File: src/rtl/regfile_mp_pkg.sv
// Shared definitions for the multi-port register file: clear-engine state
// encoding, the hardwired-zero address and default geometry.
package regfile_mp_pkg;

  typedef enum logic [1:0] {
    RF_IDLE  = 2'd0,
    RF_CLEAR = 2'd1,
    RF_DONE  = 2'd2
  } rf_state_e;

  localparam int RF_ZERO_ADDR = 0;
  localparam int RF_DEF_DATA_W = 32;
  localparam int RF_DEF_ADDR_W = 5;

endpackage

File: src/rtl/regfile_mp_clr_fsm.sv
// Sequential clear engine: walks entries 0..DEPTH-1, zeroing one per cycle,
// then pulses clr_done for one cycle. Current state is exported for debug.
module regfile_clr_fsm
  import regfile_mp_pkg::*;
#(
  parameter int DEPTH  = 32,
  parameter int ADDR_W = RF_DEF_ADDR_W
) (
  input  logic              clk,
  input  logic              reset_,
  input  logic              clr_req,
  output logic              clr_busy,
  output logic              clr_done,
  output logic              clr_we,
  output logic [ADDR_W-1:0] clr_addr,
  output rf_state_e         state
);

  // One extra bit so the last-entry compare cannot wrap at DEPTH = 2**ADDR_W.
  localparam logic [ADDR_W:0] LAST_IDX = (ADDR_W+1)'(DEPTH - 1);

  logic [ADDR_W:0] clr_cnt;

  // State, counter and registered busy/done flags advance together.
  always_ff @(posedge clk or negedge reset_) begin
    if (!reset_) begin
      state    <= RF_IDLE;
      clr_cnt  <= '0;
      clr_busy <= 1'b0;
      clr_done <= 1'b0;
    end else begin
      case (state)
        RF_IDLE: begin
          clr_done <= 1'b0;
          if (clr_req) begin
            state    <= RF_CLEAR;
            clr_cnt  <= '0;
            clr_busy <= 1'b1;
          end
        end
        RF_CLEAR: begin
          clr_cnt <= clr_cnt + 1'b1;
          if (clr_cnt == LAST_IDX) begin
            state    <= RF_DONE;
            clr_busy <= 1'b0;
            clr_done <= 1'b1;
          end
        end
        RF_DONE: begin
          // clr_req is ignored here; it is not queued.
          state    <= RF_IDLE;
          clr_done <= 1'b0;
        end
        default: begin
          state    <= RF_IDLE;
          clr_busy <= 1'b0;
          clr_done <= 1'b0;
        end
      endcase
    end
  end

  assign clr_we   = clr_busy;
  assign clr_addr = clr_cnt[ADDR_W-1:0];

endmodule

File: src/rtl/regfile_mp.sv
// Parametrised register file: NUM_RD combinational read ports, two write
// ports (wr1 wins), optional hardwired-zero entry 0, optional write-to-read
// bypass, and a sequential clear engine.
module regfile_mp
  import regfile_mp_pkg::*;
#(
  parameter int DATA_W   = RF_DEF_DATA_W,
  parameter int ADDR_W   = RF_DEF_ADDR_W,
  parameter int DEPTH    = 32,
  parameter int NUM_RD   = 2,
  parameter int ZERO_REG = 1,
  parameter int BYPASS   = 1
) (
  input  logic                     clk,
  input  logic                     reset_,
  input  logic [NUM_RD*ADDR_W-1:0] rd_addr,
  output logic [NUM_RD*DATA_W-1:0] rd_data,
  input  logic                     wr0_en,
  input  logic [ADDR_W-1:0]        wr0_addr,
  input  logic [DATA_W-1:0]        wr0_data,
  input  logic                     wr1_en,
  input  logic [ADDR_W-1:0]        wr1_addr,
  input  logic [DATA_W-1:0]        wr1_data,
  input  logic                     clr_req,
  output logic                     clr_busy,
  output logic                     clr_done,
  output logic                     wr_conflict
);

  localparam logic [ADDR_W:0] DEPTH_L = (ADDR_W+1)'(DEPTH);

  logic [DATA_W-1:0] mem [DEPTH];

  logic              clr_we;
  logic [ADDR_W-1:0] clr_addr;
  rf_state_e         clr_state;
  logic              clear_active;
  logic              w0_ok;
  logic              w1_ok;

  // Address maps to a real, writable/readable entry.
  function automatic logic addr_ok(input logic [ADDR_W-1:0] a);
    logic in_range;
    logic is_zero;
    in_range = ({1'b0, a} < DEPTH_L);
    is_zero  = (ZERO_REG != 0) && (a == ADDR_W'(RF_ZERO_ADDR));
    return in_range && !is_zero;
  endfunction

  regfile_clr_fsm #(
    .DEPTH  (DEPTH),
    .ADDR_W (ADDR_W)
  ) u_clr (
    .clk      (clk),
    .reset_   (reset_),
    .clr_req  (clr_req),
    .clr_busy (clr_busy),
    .clr_done (clr_done),
    .clr_we   (clr_we),
    .clr_addr (clr_addr),
    .state    (clr_state)
  );

  // User writes are dropped while the clear engine owns the array.
  assign clear_active = (clr_state == RF_CLEAR);
  assign w0_ok = wr0_en && addr_ok(wr0_addr) && !clear_active;
  assign w1_ok = wr1_en && addr_ok(wr1_addr) && !clear_active;

  // Storage: clear engine first, otherwise wr0 then wr1 so wr1 wins a tie.
  always_ff @(posedge clk or negedge reset_) begin
    if (!reset_) begin
      for (int i = 0; i < DEPTH; i++) mem[i] <= '0;
    end else if (clr_we) begin
      mem[clr_addr] <= '0;
    end else begin
      if (w0_ok) mem[wr0_addr] <= wr0_data;
      if (w1_ok) mem[wr1_addr] <= wr1_data;
    end
  end

  // Conflict flag: one-cycle pulse after both ports hit the same entry.
  always_ff @(posedge clk or negedge reset_) begin
    if (!reset_) begin
      wr_conflict <= 1'b0;
    end else begin
      wr_conflict <= w0_ok && w1_ok && (wr0_addr == wr1_addr);
    end
  end

  for (genvar k = 0; k < NUM_RD; k++) begin : g_rd
    logic [ADDR_W-1:0] ra;
    logic [DATA_W-1:0] rdat;

    assign ra = rd_addr[k*ADDR_W +: ADDR_W];

    // Read mux with optional forwarding of a write committing this edge.
    always_comb begin
      rdat = '0;
      if (addr_ok(ra)) begin
        rdat = mem[ra];
        if (BYPASS != 0) begin
          if (w0_ok && (wr0_addr == ra)) rdat = wr0_data;
          if (w1_ok && (wr1_addr == ra)) rdat = wr1_data;
        end
      end
    end

    assign rd_data[k*DATA_W +: DATA_W] = rdat;
  end

endmodule
File: config.mk
export PLATFORM = asap7
export DESIGN_NAME = regfile_mp
export DESIGN_NICKNAME = d
export VERILOG_FILES = /design/src/rtl/regfile_mp_pkg.sv /design/src/rtl/regfile_mp_clr_fsm.sv /design/src/rtl/regfile_mp.sv
export SDC_FILE = /design/constraint.sdc
export NUM_CORES = 2
export LEC_CHECK = 0
export BUFFER_PORTS_ARGS = -buffer_cell BUFx4_ASAP7_75t_R
export CAP_MARGIN = 20
export CORE_ASPECT_RATIO = 0.6
export CORE_MARGIN = 1
export CORE_UTILIZATION = 64
export CORNER = WC
export DETAILED_ROUTE_END_ITERATION = 8
export GPL_ROUTABILITY_DRIVEN = 0
export HOLD_SLACK_MARGIN = 2.0
export PLACE_DENSITY_LB_ADDON = 0.15
export SYNTH_ARGS = -nofsm -noshare
export SYNTH_HDL_FRONTEND = slang
export SYNTH_SLANG_ARGS = --single-unit
File: constraint.sdc
# times in ps, capacitances in fF
create_clock -name clk -period 820 [get_ports clk]
set_input_delay 205 -clock clk [delete_from_list [all_inputs] [get_ports clk]]
set_output_delay 205 -clock clk [all_outputs]
set_load 10 [all_outputs]
### After elaboration in Yosys (flattened, before gate mapping)

Cells that the tools add are included.

* flip-flop bits (word level): 1035
* input port bits: 89
* output and inout bits: 67
* logic and storage cells: 123

* $add $sub $neg: 1
* magnitude comparators: 8
* equal/unequal tests: 10
* mux-type cells: 34
* bitwise logic cells: 8
* reductions and logical operators: 25

Operators by type and width (number)
* 2-to-1 mux 1024 bit: 4
* bitwise mux 1024 bit: 2
* AND 1024 bit: 1
* inverter 1024 bit: 1
* demux 32 bit (select 5 bit): 3
* 2-to-1 mux 32 bit: 13
* binary-select mux 32 bit (select 5 bit): 2
* greater-or-equal comparator 6 bit (second input constant): 5
* inverter 5 -> 6 bit: 5
* == test 5 bit: 5
* zero test 5 bit: 4
* < comparator 6 x 1 -> 1 bit (second input constant): 3
* logical AND 1 bit: 13
* case mux 6 bit (2 select lines): 1
* adder 6 x 1 -> 6 bit (second input constant): 1
* == test 6 x 5 -> 1 bit (second input constant): 1
* 2-to-1 mux 6 bit: 1
* 2-to-1 mux 1 bit: 4
* 2-to-1 mux 2 bit: 2
* case mux 2 bit (2 select lines): 1
* AND reduction 2 bit: 2
* zero test 1 bit: 3
* case mux 1 bit (3 select lines): 1
* AND reduction 3 bit: 1
* 7 further kinds: 7

### Logic depth before layout (Yosys ltp)

* word-level depth: 11
* gate-level depth with buffers: 12
* depth with buffers taken out: 7

### Hierarchy

A second synthesis with hierarchy kept.

* cells, all modules: 8806
* area, all modules: 1148.758 sq um

By module, submodules not included
* regfile_mp: times used 1, cells each 8747, area each 1141.031 sq um, sequential area each 388.557 sq um
* regfile_clr_fsm: times used 1, cells each 59, area each 7.727 sq um, sequential area each 3.791 sq um

### Worst setup path after synthesis

No wires, ideal clock.

* kind: input port to output port
* start point: in rd_addr[1]
* end point: out rd_data[13]
* data arrival time: 638.6 ps
* required time: 615.0 ps
* path slack: -23.6 ps
* cell stages on the path: 11
* buffers on the path: 5
* path through: BUFx6f BUFx6f BUFx6f BUFx6f BUFx3 NAND2x1 OA211x2 OAI21x1 AO33x2 AO221x1 OAI21x1

* word-level cells in the longest chain between the ends: 7
* elaborated cells on any way between the ends: 12
* classes of those cells: eq/ne (2); mux (6); bitwise (1); reduce/logical (3)

Ends and longest elaborated chain
* start: declaration: RTL line regfile_mp.sv:16 `input logic [NUM_RD*ADDR_W-1:0] rd_addr,`
* inverter 5 -> 6 bit (not written as such): RTL line regfile_mp.sv:100 `rdat = mem[ra];`
* binary-select mux 32 bit (select 5 bit): RTL line regfile_mp.sv:100
* 2-to-1 mux 32 bit (not written as such) (2 in series): RTL line regfile_mp.sv:100
* 2-to-1 mux 32 bit: RTL line regfile_mp.sv:102 `if (w0_ok && (wr0_addr == ra)) rdat = wr0_data;`
* 2-to-1 mux 32 bit: RTL line regfile_mp.sv:103 `if (w1_ok && (wr1_addr == ra)) rdat = wr1_data;`
* 2-to-1 mux 32 bit *: RTL line regfile_mp.sv:99 `if (addr_ok(ra)) begin`
* end: declaration: RTL line regfile_mp.sv:17 `output logic [NUM_RD*DATA_W-1:0] rd_data,`

Mark *: on every way between the ends. The rest lies on a longest branch, timed or not. The select of a mux whose other input is x is not followed.

### Worst setup path after layout

Ends and elaborated chain as after synthesis.

==> results.tsv <==
stage	metric	value	unit
cells_and_area	antenna fix cells	0	
route	Residual DRC	0	
yosys	synth warn	1	
status	violated checks	slew limit, setup timing	
setup_path	internal reg-to-reg setup slack	125	ps
hold_path	HP Class	input port to asynchronous set/reset pin	
yosys	Mapped Area	1140	µm²
setup_path	crit path DAT	687	ps
setup_path	Critical Path End Type	output pin	
grt	Total GRT Usage	0.259	
power	Int Power	0.00169	W
clock_network	clock-pin slew on the worst setup and hold paths	22	ps
power	Seq pwr share	0.255	
grt	total gr overflow	0	
route	ANT nets after route	0	
sta	f_max	1.12	GHz
place	PortBufs	155	
power	Comb pwr share	0.383	
cells_and_area	# fillers	8863	
yosys	syn avg cell area	0.126	µm²
yosys	synth top area cells	DFFASRHQNx1, AO22x1, OA211x2	
setup_path	data required time at the worst endpoint	615	ps
yosys	Synth Register Bits	1035	
sta	slew of the pin with the lowest slew margin	357	ps
grt	first-pass GRT wire length	60.3	mm
setup_path	Reg2Reg Depth	4	
yosys	area leader, netlist	DFFASRHQNx1	
setup_path	CP max FO	19	
sta	Final setup violation count	64	
clock_network	worst-skew pair later-pin latency	145	ps
route	WL final	44.8	mm
place	DP Area	1190	µm²
sta	final period utilization	1.09	
route	vias	109000	
yosys	most numerous cell in the Yosys netlist	BUFx2	
route	WL/cell	4.33	µm
sta	unrepaired setup endpoints after global routing	true	
clock_network	CTS sink cnt	1035	
status	status	finished with violations	
cells_and_area	share of cells above drive strength 1	0.278	
sta	final clock skew	20.1	ps
place	pre-CTS setup slack	-107	ps
job	max-cap viol count	0	
sta	Final Hold Fails	0	
yosys	Async SR Flop Fraction	1.00	
setup_path	startpoint types	input port	
sta	final slew viol count	66	
place	HPWL reported at the end of detailed placement	27.8	mm
route	Starting DRT DRC Count	4441	
cells_and_area	final instance area	1270	µm²
cells_and_area	layout net count	10000	
floorplanning	io pins	156	
cells_and_area	Multi-input gate area	613	µm²
cells_and_area	post-synthesis to final-layout area growth	11.2	%
yosys	Distinct cells, synth	43	
power	Net Sw Frac	0.420	
setup_path	reg2reg end	mem[579]	
power	Leakage	14400	nW
yosys	Synth Instances	9064	
yosys	ys flop type	DFFASRHQNx1	
clock_network	H-tree Lvls	2	
cells_and_area	Seq. cell area	392	µm²
yosys	Seq/Total Area, Yosys	0.344	
sta	minimum clock period	892	ps
clock_network	clock root buffer	BUFx16f	
power	VDD IR-drop max	3.59	mV
grt	vias in the first global route	89100	
clock_network	clk buf depth	3	
yosys	top post-synthesis cells by count	BUFx2, INVx1, DFFASRHQNx1	
floorplanning	row cnt	120	
power	sw power	0.00123	W
power	Cell Pwr Density	2310	nW/µm²
clock_network	CTS tree	done	
grt	largest net degree at the start of global routing	118	
sta	Rel. slew slack	-0.116	
sta	worst setup margin	-72.5	ps
setup_path	FF-to-FF Start	u_clr.clr_busy	
floorplanning	die area	1960	µm²
route	drt via density	10.6	
clock_network	CTS hold repair buffers	0	
floorplanning	CORE AREA	1760	µm²
yosys	post-synth top area share	0.344	
clock_network	total CTS buffers	55	
floorplanning	chip width	56.5	µm
floorplanning	die height	34.7	µm
setup_path	Setup Crit Path Kind	input port to output pin	
floorplanning	Starting Density	0.646	
power	clock power share	0.362	
route	1st-pass router iterations	8	
[through the flow]
step	util	std cells	setup TNS, ps	total power (W)	hold WS, ps
2_1_floorplan	-	10100	-22.9	0.00151	81.9
3_3_place_gp	0.675	10100	-5886	0.00175	86.9
6_report	0.719	10300	-2953	0.00293	58.0
4_1_cts	0.712	10300	-2305	0.00284	43.6
3_5_place_dp	0.675	10100	-5807	0.00176	87.4
5_1_grt	0.719	10300	-2925	0.00294	52.9
[what timing repair did]
action	CTS	global route
resized for setup	568	165
gates cloned	41	19
pin swaps	133	142
setup endpoints to repair	64	64
setup buffers	58	45
[flip-flops by register name (all words and copies together), names as in the netlist]
register,flops
mem,1024
u_clr.clr_busy,1
u_clr.clr_cnt,6
u_clr.clr_done,1
u_clr.state,2
wr_conflict,1
[how the worst max path moves through the flow]
| stage | startpoint | end | slack (ps) | depth (start not counted) |
|---|---|---|---|---|
| floorplan | rd_addr[1] | rd_data[12] | -4 | 10 |
| global placement | rd_addr[1] | rd_data[29] | -115 | 11 |
| detailed placement | rd_addr[1] | rd_data[3] | -107 | 11 |
| CTS | rd_addr[0] | rd_data[27] | -59 | 10 |
| global route | rd_addr[0] | rd_data[3] | -76 | 12 |
| finish | rd_addr[1] | rd_data[13] | -72 | 10 |
[layout make-up]
class / instances / share of cell area
tie: 1035 / 0.0357
timing repair inverter: 3 / 0.000357
clock buffer: 85 / 0.0225
inverter: 1054 / 0.0370
timing repair buffer: 998 / 0.102
tap: 362 / 0.00833
multi-input combinational: 5754 / 0.484
clock inverter: 14 / 0.000989
sequential: 1035 / 0.310
[critical path, cell delays in order]
cell and delay, ps:
BUFx16f 30, BUFx12f 38, BUFx2 71, NAND2x1 38
OA211x2 50, OAI21x1 15, AO33x2 76, AO221x1 55
OAI21x1 40, BUFx6f 47
[metal layers]
layer	wire (µm)	track usage	vias up
M5	2750	0.0909	398
M2	10300	0.533	55400
M1	-	-	33300
M3	18600	0.459	17200
M7	44	0.00268	-
M6	515	0.0102	18
M4	12500	0.203	2770
[power groups by stage]
stage,sequential (W),clock [W],combinational [W]
final,0.000748,0.00106,0.00112
after floorplan,0.000751,0,0.000762
after detailed placement,0.000763,0,0.000997
after global routing,0.000749,0.00107,0.00112
after CTS,0.000747,0.00104,0.00105
after global placement,0.000763,0,0.000990
[logic make-up (layout without fill, tap and decap cells)]
family	Yosys count	count (layout)	synth area share
AOI/OAI and AO/OA	3491	3491	0.356
buffers and inverters	2275	2154	0.122
and+or+nand+nor	2237	2238	0.175
DFF	1035	1035	0.344
xor gates and xnor gates	25	25	0.00352
other	1	1035	0.0000384
[cell usage in the layout, fill, tap and decap left out, drive strengths merged, types with 23 or more instances in the layout]
cell	netlist	final
OAI21	75	75
AO32	526	526
DFFASRHQN	1035	1035
BUF	1221	1083
TIEHI	1	1035
OA211	784	784
NAND2	975	975
OR4	135	135
OA21	145	145
AND2	173	174
OR3	205	205
AO22	1060	1060
NOR2	80	80
OR2	53	53
AO21	816	816
INV	1054	1070
AND3	597	597
AO222	23	23
Power figures use the tool's default switching activity.
